--- config.mk ---
export PLATFORM = ihp-sg13g2
export DESIGN_NAME = mem_access
export DESIGN_NICKNAME = d
export VERILOG_FILES = /design/src/rtl/mem_access.sv
export SDC_FILE = /design/constraint.sdc
export NUM_CORES = 1
export LEC_CHECK = 0
export BUFFER_PORTS_ARGS = -buffer_cell sg13g2_buf_2
export CAP_MARGIN = 20
export CORE_ASPECT_RATIO = 1.4
export CORE_MARGIN = 20
export CORE_UTILIZATION = 25
export DETAILED_ROUTE_END_ITERATION = 7
export GPL_TIMING_DRIVEN = 0
export PLACE_DENSITY = 0.56
export RECOVER_POWER = 50
export SYNTH_ARGS = -nofsm -noshare
export SYNTH_HDL_FRONTEND = slang
export SYNTH_SLANG_ARGS = --single-unit
export TNS_END_PERCENT = 5
--- constraint.sdc ---
create_clock -name clk -period 1.4 [get_ports clk]
set_input_delay 0.07 -clock clk [delete_from_list [all_inputs] [get_ports clk]]
set_output_delay 0.07 -clock clk [all_outputs]
set_load 0.1 [all_outputs]
--- src/rtl/mem_access.sv ---
// Memory-access pipeline stage: serialises LB/LH/LW/SB/SH/SW
// over an 8-bit memory port, stalling the pipeline until done.
module mem_access #(
    parameter int            OP_W   = 4,
    parameter logic [OP_W-1:0] OP_LB  = OP_W'(1),
    parameter logic [OP_W-1:0] OP_LH  = OP_W'(2),
    parameter logic [OP_W-1:0] OP_LW  = OP_W'(3),
    parameter logic [OP_W-1:0] OP_LBU = OP_W'(4),
    parameter logic [OP_W-1:0] OP_LHU = OP_W'(5),
    parameter logic [OP_W-1:0] OP_SB  = OP_W'(6),
    parameter logic [OP_W-1:0] OP_SH  = OP_W'(7),
    parameter logic [OP_W-1:0] OP_SW  = OP_W'(8)
) (
    input  logic            clk,
    input  logic            rst,
    input  logic [4:0]      wd_i,
    input  logic            wreg_i,
    input  logic [31:0]     wdata_i,
    input  logic [31:0]     mmem_data_i,
    input  logic [OP_W-1:0] op_type_i,
    input  logic [7:0]      mem_din_i,
    output logic [31:0]     mem_a_o,
    output logic [7:0]      mem_dout_o,
    output logic            mem_wr_o,
    output logic [4:0]      wd_o,
    output logic            wreg_o,
    output logic [31:0]     wdata_o,
    output logic            stallreq_o
);

    typedef enum logic [1:0] {
        S_IDLE,
        S_LOAD,
        S_STORE
    } state_t;

    state_t      r_state;
    logic [2:0]  r_cnt;
    logic [23:0] r_buf;

    logic        w_load;
    logic        w_store;
    logic [2:0]  w_n;
    logic [2:0]  w_n_m1;
    logic [31:0] w_addr;
    logic [31:0] w_st_shift;
    logic [31:0] w_ld_word;

    always_comb begin
        w_load  = 1'b0;
        w_store = 1'b0;
        w_n     = 3'd1;
        unique case (1'b1)
            op_type_i == OP_LB,
            op_type_i == OP_LBU: begin
                w_load = 1'b1;
                w_n    = 3'd1;
            end
            op_type_i == OP_LH,
            op_type_i == OP_LHU: begin
                w_load = 1'b1;
                w_n    = 3'd2;
            end
            op_type_i == OP_LW: begin
                w_load = 1'b1;
                w_n    = 3'd4;
            end
            op_type_i == OP_SB: begin
                w_store = 1'b1;
                w_n     = 3'd1;
            end
            op_type_i == OP_SH: begin
                w_store = 1'b1;
                w_n     = 3'd2;
            end
            op_type_i == OP_SW: begin
                w_store = 1'b1;
                w_n     = 3'd4;
            end
            default: ;
        endcase
    end

    assign w_n_m1     = w_n - 3'd1;
    assign w_addr     = wdata_i + {29'd0, r_cnt};
    assign w_st_shift = mmem_data_i >> {r_cnt, 3'b000};

    // The final byte arrives on mem_din_i; earlier ones sit in r_buf.
    always_comb begin
        w_ld_word = {mem_din_i, r_buf};
        unique case (1'b1)
            op_type_i == OP_LB:
                w_ld_word = {{24{mem_din_i[7]}}, mem_din_i};
            op_type_i == OP_LBU:
                w_ld_word = {24'd0, mem_din_i};
            op_type_i == OP_LH:
                w_ld_word = {{16{mem_din_i[7]}}, mem_din_i, r_buf[7:0]};
            op_type_i == OP_LHU:
                w_ld_word = {16'd0, mem_din_i, r_buf[7:0]};
            default: ;
        endcase
    end

    always_ff @(posedge clk) begin
        if (rst) begin
            r_state <= S_IDLE;
            r_cnt   <= 3'd0;
            r_buf   <= 24'd0;
        end else begin
            unique case (r_state)
                S_IDLE: begin
                    if (w_load) begin
                        r_cnt   <= 3'd1;
                        r_state <= S_LOAD;
                    end else if (w_store && w_n != 3'd1) begin
                        r_cnt   <= 3'd1;
                        r_state <= S_STORE;
                    end
                end
                S_LOAD: begin
                    if (r_cnt == w_n) begin
                        r_cnt   <= 3'd0;
                        r_state <= S_IDLE;
                    end else begin
                        unique case (r_cnt)
                            3'd1:    r_buf[7:0]   <= mem_din_i;
                            3'd2:    r_buf[15:8]  <= mem_din_i;
                            3'd3:    r_buf[23:16] <= mem_din_i;
                            default: ;
                        endcase
                        r_cnt <= r_cnt + 3'd1;
                    end
                end
                S_STORE: begin
                    if (r_cnt == w_n_m1) begin
                        r_cnt   <= 3'd0;
                        r_state <= S_IDLE;
                    end else begin
                        r_cnt <= r_cnt + 3'd1;
                    end
                end
                default: begin
                    r_cnt   <= 3'd0;
                    r_state <= S_IDLE;
                end
            endcase
        end
    end

    always_comb begin
        mem_a_o    = 32'd0;
        mem_dout_o = 8'd0;
        mem_wr_o   = 1'b0;
        wd_o       = 5'd0;
        wreg_o     = 1'b0;
        wdata_o    = 32'd0;
        stallreq_o = 1'b0;
        if (!rst) begin
            wd_o = wd_i;
            unique case (r_state)
                S_IDLE: begin
                    if (w_load) begin
                        mem_a_o    = wdata_i;
                        stallreq_o = 1'b1;
                    end else if (w_store) begin
                        mem_wr_o   = 1'b1;
                        mem_a_o    = wdata_i;
                        mem_dout_o = mmem_data_i[7:0];
                        stallreq_o = (w_n != 3'd1);
                    end else begin
                        wreg_o  = wreg_i;
                        wdata_o = wdata_i;
                    end
                end
                S_LOAD: begin
                    if (r_cnt == w_n) begin
                        wreg_o  = wreg_i;
                        wdata_o = w_ld_word;
                    end else begin
                        mem_a_o    = w_addr;
                        stallreq_o = 1'b1;
                    end
                end
                S_STORE: begin
                    mem_wr_o   = 1'b1;
                    mem_a_o    = w_addr;
                    mem_dout_o = w_st_shift[7:0];
                    stallreq_o = (r_cnt != w_n_m1);
                end
                default: ;
            endcase
        end
    end

endmodule

-- After elaboration in Yosys (flattened, before gate mapping)
Index checks and enable logic that the tools add are counted.
Widths: inputs -> output; s select.
- output and inout bits: 80
- input port bits: 84
- flip-flop bits (word level): 29
- logic and storage cells: 83
- add/subtract/negate cells: 3
- bitwise logic cells: 1
- eq/ne operators: 20
- shift operators: 1
- reduce and logical (&&, ||, !) cells: 10
- mux-type cells: 43
- operator list (cell ; number):
    $mux 32 ; 8
    $pmux 32 s4 ; 1
    $pmux 32 s3 ; 1
    $pmux 32 s2 ; 1
    $add 32x3->32 ; 1
    $shr 32x6->8 ; 1
    $mux 8 ; 3
    $eq 4x3->1 const B ; 4
    $pmux 8 s2 ; 1
    $mux 1 ; 13
    $mux 3 ; 4
    $reduce_and 3->1 ; 4
    $pmux 3 s3 ; 1
    $eq 4x2->1 const B ; 2
    $mux 2 ; 4
    $eq 3x2->1 const B ; 2
    $eq 3x3->1 ; 2
    $pmux 2 s3 ; 1
    $pmux 3 s2 ; 1
    $reduce_or 3->1 ; 2
    $mux 5 ; 1
    $reduce_or 5->1 ; 1
    $eq 4x1->1 const B ; 1
    $eq 4x4->1 const B ; 1
    15 further kinds ; 17

-- Depth between registers and ports, before layout
Gate-level depths: netlist of run 1.
- word-level depth: 8
- mapped depth: 10
- depth with buffers taken out: 6

-- Worst setup path before layout of run 1
Ideal clock, no wire load.
- kind: input to output
- start: input port op_type_i[2]
- end: output port wreg_o
- arrival time: 1.854 ns
- path slack: -0.524 ns
- required time: 1.330 ns
- stages on the path: 8
- path buffers: 3
- cell sequence: buf_2 -> buf_2 -> nor3_2 -> xnor2_1 -> nor2_1 -> buf_2 -> a21oi_1 -> nor3_1
- longest elaborated chain between the ends: 7
- ends and longest elaborated chain (what ; line ; RTL):
    start: declaration ; 20 ; input logic [OP_W-1:0] op_type_i,
    $eq 4x3->1 (tied with other cells) ; 72 ; op_type_i == OP_SH: begin
    $reduce_or 3->1 (no source line) / $reduce_or 2->1 (equally long branches) ; -- ;
    $pmux 3 s2 / $mux 1 (equally long branches) ; 53 ; unique case (1'b1)
    $eq 3x3->1 / $mux 1 (equally long branches) ; 176, 165 ;
    $mux 1 (on tied branches) ; 176, 162 ;
    $pmux 1 s2 * ; 160 ; unique case (r_state)
    $mux 1 * ; 158 ; if (!rst) begin
    end: declaration ; 26 ; output logic wreg_o,
Mark *: on every way between the ends. The rest lies on a longest branch, timed or not.

-- Final worst setup path of run 1
- start: register r_cnt[0]
- end: output port mem_a_o[29]
- longest elaborated chain between the ends: 4
- ends and longest elaborated chain (what ; line ; RTL):
    start: declaration ; 38 ; logic [2:0] r_cnt;
    start signal: assignment ; 131 ; r_cnt <= r_cnt + 3'd1;
    start signal: assignment ; 139 ; r_cnt <= r_cnt + 3'd1;
    $add 32x3->32 / $eq 3x3->1 (equally long branches) ; 85, 176 ;
    $mux 32 ; 176 ; if (r_cnt == w_n) begin
    $pmux 32 s3 * ; 160 ;
    $mux 32 * ; 158 ;
    end: declaration ; 22 ; output logic [31:0] mem_a_o,
Marked as above.

==> impl_metrics.yaml, run 1 <==
placed_design:
  dp.final_hpwl_mm: 25.3
  pre_cts_ws_ps: -883
  place_congestion: 0.497
  numPortBuffers: 153
sta:
  timing_hold_violations_final: 0
  layout_min_cycle_time_ps: 1780
  slew_viol_final: 0
  relSlewSlack: 0.829
  fmax_ghz: 0.563
  setup_slack_ps: -376
  tightestPinTransition_ps: 429
  finClkSkew_ps: 3.83
  min_period_over_period: 1.27
  drv_fanout: 0
  setup-violations-final: 67
  rsz0062_at_grt: "yes"
floorplanning:
  die_y_microns: 251
  die-area_sq_um: 47700
  die_x_microns: 190
  rows: 54
  io_pins: 164
  core_area_sq_um: 30600
  start_util: 0.259
  taps: 0
logic_synthesis:
  synth.distinct_cells: 36
  yosysSeqAreaShare: 0.180
  syn_area_sq_um: 7910
  synth.largest_area_cell: "dfrbpq_1"
  syn_area_per_cell_sq_um: 12.2
  synth.top_cell.area_share: 0.180
  synth.ff_latch_count: 29
  yosys_warnings: 1
  synth.area.top_cells: "dfrbpq_1 18%, mux2_1 7.8%, a21o_1 6.1%"
  synthCells: 650
power_and_ir_drop:
  vdd_drop_max_v: 0.00564
  p_switching_mw: 1.43
  clockPowerShare: 0.194
  internal_power_mw: 2.45
  p_comb_frac: 0.512
  seqPwrFrac: 0.295
  p_leak_nw: 1220
  power_mw: 3.88
  switching_share: 0.368
  power_density_nw_per_um2: 304
worst_setup_path:
  start_kind: "register"
  crit_fanout: 6
  end_kind: "output pin"
  path_class: "register to output pin"
  arrival_ps: 1710
  cp.required_ps: 1330
detailed_routing:
  metal4WireLength_mm: 2.19
  num_vias: 6039
  wl_metal2_mm: 17.5
  wire_per_inst_microns: 33.0
  drtAntennaViolNets: 0
  route.metal3.wl_mm: 11.2
  vias_per_cell: 6.45
  drt_pre_antenna_iters: 5
  drtIter0Drc: 562
  wirelength_mm: 30.9
  drc_errors: 0
clock_tree:
  clk_pin_slew_ps: 30
  clk_path_buf_depth: 2
  cts_inserted_buffers: 9
  cts.sink_count: 29
  htree_levels: 3
  cts_tree: "done"
  clk_latency_ps: 170
  cts_root_buf: "buf_8"
run:
  maxCapViolCount: 0
grt:
  grt_max_degree: 9
  grt_use_metal2: 0.242
  grt_pass1_vias: 5767
  metal4_usage: 0.00452
  grt_overflow: 0
  grt_usage: 0.0842
  antenna_found_initial: 0
  top_usage_layer: "Metal2"
  grt_pass1_wl_mm: 44.5
  grt.metal3_usage: 0.107
final_layout:
  seqCellArea_sq_um: 1430
  n_antenna_cell: 0
  nets: 1019
  multiInputGateArea_sq_um: 6060
  nFillCells: 1977
  area_delta_synth_final_pct: 61.3
  drive_gt1_frac: 0.344
min_path:
  hold_path.class: "primary input to register"
status:
  status: "finished, violations left"
  violations: "setup timing"
-- metal layers --
layer,up-vias,share of wire
Metal2,2868,0.57
Metal4,6,0.071
Metal5,-,0.00029
Metal1,2887,-
Metal3,278,0.36
-- what timing repair did --
| item | in CTS | in global routing |
|---|---|---|
| hold buffers | 0 | 0 |
| setup buffers | 15 | 23 |
| gates cloned | 0 | 0 |
| endpoints found under the setup margin | 102 | 101 |
| gates resized for setup | 295 | 44 |
| pin swaps | 47 | 36 |
-- power groups by stage --
stage	combinational [mW]	clock (mW)	sequential (mW)
CTS	1.90	0.762	1.14
global route	2.08	0.802	1.14
global placement	1.42	0	1.15
finish	1.98	0.752	1.14
detailed placement	1.49	0	1.15
floorplan	1.04	0	1.15
-- layout by cell type, fill, tap and decap left out, types with 6 or more instances in the layout --
cell	instances
buf_2	101
buf_8	100
buf_1	92
nand2_1	63
nand3_1	53
a21oi_2	39
a21o_1	38
and2_1	35
o21ai_1	35
mux2_1	34
tiehi	29
a22oi_1	27
dfrbpq_1	26
inv_1	25
nor2_1	25
buf_4	23
nor2b_1	21
nor4_2	17
nor3_1	17
buf_16	14
nand2b_1	13
or3_1	12
nand3b_1	10
and4_1	9
xnor2_1	8
nor2_2	8
mux4_1	8
and3_1	8
a21oi_1	8
nand4_1	7
or4_1	6
-- registers in the layout, indices dropped and copies added (netlist names) --
name,flops
r_buf,24
r_state,2
r_cnt,3
-- cell type report --
class,count,share of cell area
Multi-Input combinational cell,520,0.475
Timing Repair Buffer,249,0.296
Inverter,25,0.0111
Clock buffer,9,0.0166
Sequential cell,29,0.112
Buffer,72,0.0719
Clock inverter,3,0.00128
Tie cell,29,0.0165
-- path summary, 6_finish.rpt --
kind,startpoint,end,slack [ps],cells after the start
min,mem_din_i[7],r_buf[15],210,3
max,r_cnt[0],mem_a_o[29],-380,10
max reg2reg,r_cnt[2],r_cnt[2],0,11
min reg2reg,r_buf[23],r_buf[23],320,2
-- kinds of logic after synthesis --
logic type / count (synthesis) / share of synthesized area
other: 1 / 0.000917
buffers and inverters: 100 / 0.108
AO/OA/AOI/OAI: 151 / 0.199
XOR/XNOR: 9 / 0.0165
multiplexers: 42 / 0.116
AND/OR/NAND/NOR: 318 / 0.379
flip-flops: 29 / 0.180
-- synth_stat cells (all sizes together) --
library cell	n
a21o	39
nand3b	10
nand3	53
nor2b	23
nor3	20
xnor2	8
nand4	7
a21oi	47
nor2	33
or3	12
xor2	1
and2	37
or4	6
mux4	8
buf	75
tiehi	1
inv	25
a22oi	27
dfrbpq	29
nor4	18
and4	9
mux2	34
o21ai	35
nand2b	14
nand2	65
and3	11
a221oi	3
-- through the flow --
step / instance area [sq um] / instances / TNS [ps] / hold WS (ps) / utilization
floorplan: 8210 / 678 / -17660 / 269 / -
global placement: 9600 / 831 / -19100 / 305 / 0.314
detailed placement: 10000 / 889 / -52230 / 313 / 0.328
CTS: 12300 / 915 / -20540 / 205 / 0.404
global route: 12800 / 936 / -25620 / 212 / 0.417
finish: 12800 / 936 / -17710 / 209 / 0.417
-- critical path: stages, from the launching register on --
cell      delay, ps
dfrbpq_2        190
a21o_2          110
a221oi_1        110
buf_4           120
buf_8            70
nor4_2          160
buf_2           150
nand3_1         140
or4_1           210
a22oi_1         130
buf_8           140
No activity file was read; power rests on OpenSTA's default activity.
==> run 2, diff against run 1 <==
--- a/config.mk
+++ b/config.mk
@@ -12,4 +12,5 @@
 export CORE_UTILIZATION = 25
 export DETAILED_ROUTE_END_ITERATION = 7
+export GPL_ROUTABILITY_DRIVEN = 0
 export GPL_TIMING_DRIVEN = 0
 export PLACE_DENSITY = 0.56
==> constraint.sdc (replaced) <==
create_clock -name clk -period 1.4 [get_ports clk]
set_input_delay 0.28 -clock clk [delete_from_list [all_inputs] [get_ports clk]]
set_output_delay 0.28 -clock clk [all_outputs]
set_load 0.1 [all_outputs]
==> impl_metrics.yaml, run 2 (synthesis gave the netlist of run 1 again) <==
clock_tree:
  clk_latency_ps: 170
  clk_path_buf_depth: 2
  htree_levels: 3
  cts.sink_count: 29
  cts_tree: "done"
  clk_pin_slew_ps: 30
  cts_inserted_buffers: 9
  cts_root_buf: "buf_8"
final_layout:
  largest_register_ffs: 24
  nets: 1035
  n_antenna_cell: 0
  final_cell_mix: "114 x buf_8, 95 x buf_2, 91 x buf_1"
  regMostFlops: "r_buf"
  finalNonFillerCells: 952
  layout_commonest_cell: "buf_8"
  drive_gt1_frac: 0.362
  largestRegisters: "r_buf (24), r_cnt (3), r_state (2)"
  final_core_util: 0.440
  area_delta_synth_final_pct: 69.8
status:
  violations: "setup timing"
  status: "finished, violations left"
sta:
  slew_viol_final: 0
  setup-violations-final: 94
  relSlewSlack: 0.869
  timing_hold_violations_final: 0
  drv_fanout: 0
  fmax_ghz: 0.509
  layout_min_cycle_time_ps: 1960
  finClkSkew_ps: 7.16
  min_period_over_period: 1.40
  tightestPinTransition_ps: 328
  timing.setup.tns_ps: -42120
  setup_slack_ps: -563
  rsz0062_at_grt: "yes"
worst_setup_path:
  cp_slowest_cell: "a22oi_1"
  end_kind: "output pin"
  start_kind: "primary input"
  critical_path.startpoint: "op_type_i[1]"
  path_delay_family: "buffers and inverters"
  max_stage_delay_ps: 170
  crit_fanout: 8
  cp.buffers_inverters: 8
  path_class: "primary input to output pin"
  worstPathCellList: "buf_16, buf_8, buf_16, mux2_1, a22oi_1, buf_1, nand2_1, o21ai_1, buf_4, buf_8, buf_16, nand3_1, a21oi_2, buf_8"
  rr_startpoint: "r_cnt[1]"
  cp.required_ps: 1120
  arrival_ps: 1680
  r2r_cells: 18
  crit_cells: 14
detailed_routing:
  wire_per_inst_microns: 33.4
  drtAntennaViolNets: 0
  drc_errors: 0
  vias_per_cell: 6.49
  drt_pre_antenna_iters: 4
  drtIter0Drc: 406
  wirelength_mm: 31.8
  metal4WireLength_mm: 2.35
  num_vias: 6183
  wl_metal2_mm: 18.0
  route.metal3.wl_mm: 11.5
min_path:
  hold_depth: 2
  min-delay-start: "r_buf[23]"
  hold_path.class: "register to register"
run:
  maxCapViolCount: 0
power_and_ir_drop:
  power_density_nw_per_um2: 297
  power_mw: 3.99
  p_leak_nw: 1190
  vdd_drop_max_v: 0.00643
placed_design:
  numPlacedInstances: 889
  dp.final_hpwl_mm: 25.6
  numPortBuffers: 153
floorplanning:
  die_y_microns: 251
  taps: 0
  start_util: 0.259
  die_x_microns: 190
  core_area_sq_um: 30600
  io_pins: 164
  rows: 54
  die-area_sq_um: 47700
grt:
  grt_overflow: 0
  grt_max_degree: 9
  grt_pass1_vias: 5872
  antenna_found_initial: 0
  grt_pass1_wl_mm: 45.5
  grt_usage: 0.0873
[run 2: cell count changes in the layout (fill, tap and decap cells not counted), sizes merged]
cell / change
buf: +16
[run 2: worst paths after layout]
path                            slack (ps)          end
worst max-delay path                  -560  wdata_o[13]
worst min-delay path                   320    r_buf[23]
worst max register to register        -460    r_buf[21]
worst min register to register         320    r_buf[23]
[run 2: per-stage QoR]
stage | hold WS [ps] | setup WS (ps) | area, sq um
6_report | 322 | -563 | 13400
5_1_grt | 351 | -660 | 13400
4_1_cts | 311 | -567 | 13100
3_5_place_dp | 302 | -1160 | 9980
3_3_place_gp | 298 | -773 | 9560
2_1_floorplan | 284 | -831 | 8170
[run 2: repair_timing]
item / in CTS / in global routing
setup buffers: 33 / 19
hold endpoints to repair: 0 / 0
hold buffers: 0 / 0
resized for setup: 354 / 49
pin swaps: 71 / 31
endpoints found under the setup margin: 107 / 106
[run 2: power by group]
part	internal, mW	switching, mW	total (mW)
clock network	0.477	0.263	0.741
logic	0.929	1.17	2.10
registers	1.14	0.00527	1.14
[run 2: layout make-up]
type	count	area, sq um
multi-input combinational	520	6090
tie	29	210
fill	1926	17100
buffer	74	1120
inverter	25	140
clock buffer	9	212
sequential	29	1430
clock inverter	3	16.3
timing repair buffer	263	4230
[run 2: metal layers]
layer   up-vias  GRT usage  part of all wire
Metal3      297      0.110              0.36
Metal5        -          0                 0
Metal2     2967      0.251              0.57
Metal1     2919          -                 -
Metal4        0    0.00509             0.074
[run 2: worst register-to-register path, stage delays in order (launching register included)]
cell	delay, ps
dfrbpq_2	190
buf_8	80
nor2b_2	130
buf_1	80
buf_1	70
buf_1	70
buf_1	70
buf_1	80
buf_1	70
buf_1	70
buf_1	60
buf_1	60
buf_1	60
buf_2	80
nand3_1	120
buf_2	140
buf_8	100
mux2_1	130
and2_1	80
==> run 3, diff against run 2 <==
Settings changed: CORE_UTILIZATION 25 to 35, PLACE_DENSITY 0.56 to 0.69.
==> impl_metrics.yaml, run 3 (synthesis gave the netlist of run 1 again) <==
placed_design:
  numPortBuffers: 153
  dp.final_hpwl_mm: 22.9
  placed_area_sq_um: 9980
min_path:
  hold_path.class: "register to register"
sta:
  holdWs_ps: 321
  timing_hold_violations_final: 0
  rsz0062_at_grt: "yes"
  relSlewSlack: 0.840
  finClkSkew_ps: 5.72
  slew_viol_final: 0
  fmax_ghz: 0.491
  tightestPinTransition_ps: 401
  drv_fanout: 0
  setup-violations-final: 101
  min_period_over_period: 1.45
  setup_slack_ps: -635
  layout_min_cycle_time_ps: 2030
clock_tree:
  cts_hold_buf: 0
  htree_levels: 3
  clk_latency_ps: 170
  cts.sink_count: 29
  clk_path_buf_depth: 2
  cts_tree: "done"
  clk_pin_slew_ps: 30
  cts_inserted_buffers: 9
  cts_root_buf: "buf_8"
worst_setup_path:
  cp.buffers_inverters: 8
  arrival_ps: 1750
  start_kind: "primary input"
  crit_fanout: 6
  end_kind: "output pin"
  path_delay_family: "buffers and inverters"
  max_stage_delay_ps: 160
  worstPathCellList: "buf_2, and3_1, a221oi_1, buf_2, buf_4, buf_8, nor4_2, buf_2, buf_2, buf_1, nand2b_1, a21o_1, a21oi_2, buf_8"
  path_class: "primary input to output pin"
  cp.required_ps: 1120
  cp_slowest_cell: "nor4_2"
  cpMostUsedCell: "buf_2"
floorplanning:
  rows: 46
  core_area_sq_um: 22000
  die-area_sq_um: 36400
  die_x_microns: 167
  die_y_microns: 218
  start_util: 0.359
  taps: 0
  io_pins: 164
power_and_ir_drop:
  power_mw: 4.02
  vdd_drop_max_v: 0.00565
  power_density_nw_per_um2: 297
  p_leak_nw: 682
run:
  maxCapViolCount: 0
detailed_routing:
  drt_pre_antenna_iters: 4
  drtIter0Drc: 488
  num_vias: 6256
  drc_errors: 0
  wire_per_inst_microns: 32.2
  vias_per_cell: 6.57
  wirelength_mm: 30.7
  drtAntennaViolNets: 0
grt:
  grt_max_degree: 9
  grt_usage: 0.108
  antenna_found_initial: 0
  grt_overflow: 0
  grt_pass1_wl_mm: 43.9
  grt_pass1_vias: 5791
final_layout:
  area_delta_synth_final_pct: 70.8
  nets: 1035
  nFillCells: 1132
  largest_register_ffs: 24
  drive_gt1_frac: 0.364
  largestRegisters: "r_buf (24), r_cnt (3), r_state (2)"
  n_antenna_cell: 0
  regMostFlops: "r_buf"
  layout_commonest_cell: "buf_8"
  postLayoutCellArea_sq_um: 13500
  final_cell_mix: "113 x buf_8, 98 x buf_2, 93 x buf_1"
status:
  status: "finished, violations left"
  violations: "setup timing"
run 3: cell types whose count changed in the layout (fill, tap and decap cells not counted), moves of 2 or more:
| cell | previous run | this run |
|---|---|---|
| buf_1 | 91 | 93 |
| nand2_2 | 3 | 5 |
| nor3_1 | 17 | 14 |
| nor4_1 | 1 | 4 |
| buf_16 | 22 | 26 |
| buf_2 | 95 | 98 |
| nor3_2 | 3 | 6 |
| nor4_2 | 17 | 14 |
| nand2_1 | 62 | 60 |
| buf_4 | 24 | 16 |
run 3: power breakdown:
group	switching, mW	internal, mW
combinational	1.18	0.948
clock	0.271	0.477
sequential	0.00578	1.14
run 3: through the flow:
stage | util | setup TNS (ps) | instances | setup WS (ps)
after floorplan | - | -46890 | 678 | -831
after global placement | 0.434 | -53250 | 831 | -793
after detailed placement | 0.453 | -81720 | 889 | -1140
after CTS | 0.585 | -36660 | 942 | -596
after global routing | 0.614 | -44420 | 952 | -697
final | 0.614 | -37940 | 952 | -635
run 3: path summary, 6_finish.rpt:
kind / start / to / slack [ps] / depth (start not counted)
worst max-delay path: wdata_i[0] / mem_a_o[14] / -630 / 14
worst min register to register: r_buf[23] / r_buf[23] / 320 / 2
worst max register to register: r_state[1] / r_state[1] / -50 / 12
worst min-delay path: r_buf[23] / r_buf[23] / 320 / 2
run 3: timing repair:
| action | CTS | global route |
|---|---|---|
| gates resized for setup | 333 | 76 |
| setup endpoints to repair | 107 | 106 |
| setup buffers | 43 | 12 |
| gates cloned | 0 | 0 |
| pin swaps | 52 | 48 |
run 3: cell type report:
class	count	area, sq um	area share
multi-input combinational	520	6080	0.450
timing repair buffer	264	4270	0.316
sequential	29	1430	0.106
buffer	73	1160	0.0858
clock buffer	9	212	0.0157
tie	29	210	0.0156
inverter	25	140	0.0103
clock inverter	3	16.3	0.00121
run 3: tightest hold or removal path, cell delays in order, from the launching register on:
cell,delay [ps]
dfrbpq_1,180
a21oi_1,70
nor2_1,30
run 3: metal layers:
metal | vias to the layer above | part of all wire | track usage | routed length, microns
Metal5 | - | 0 | 0 | 0
Metal4 | 2 | 0.099 | 0.00874 | 3050
Metal3 | 382 | 0.38 | 0.140 | 11600
Metal1 | 2915 | - | - | -
Metal2 | 2957 | 0.52 | 0.304 | 16000
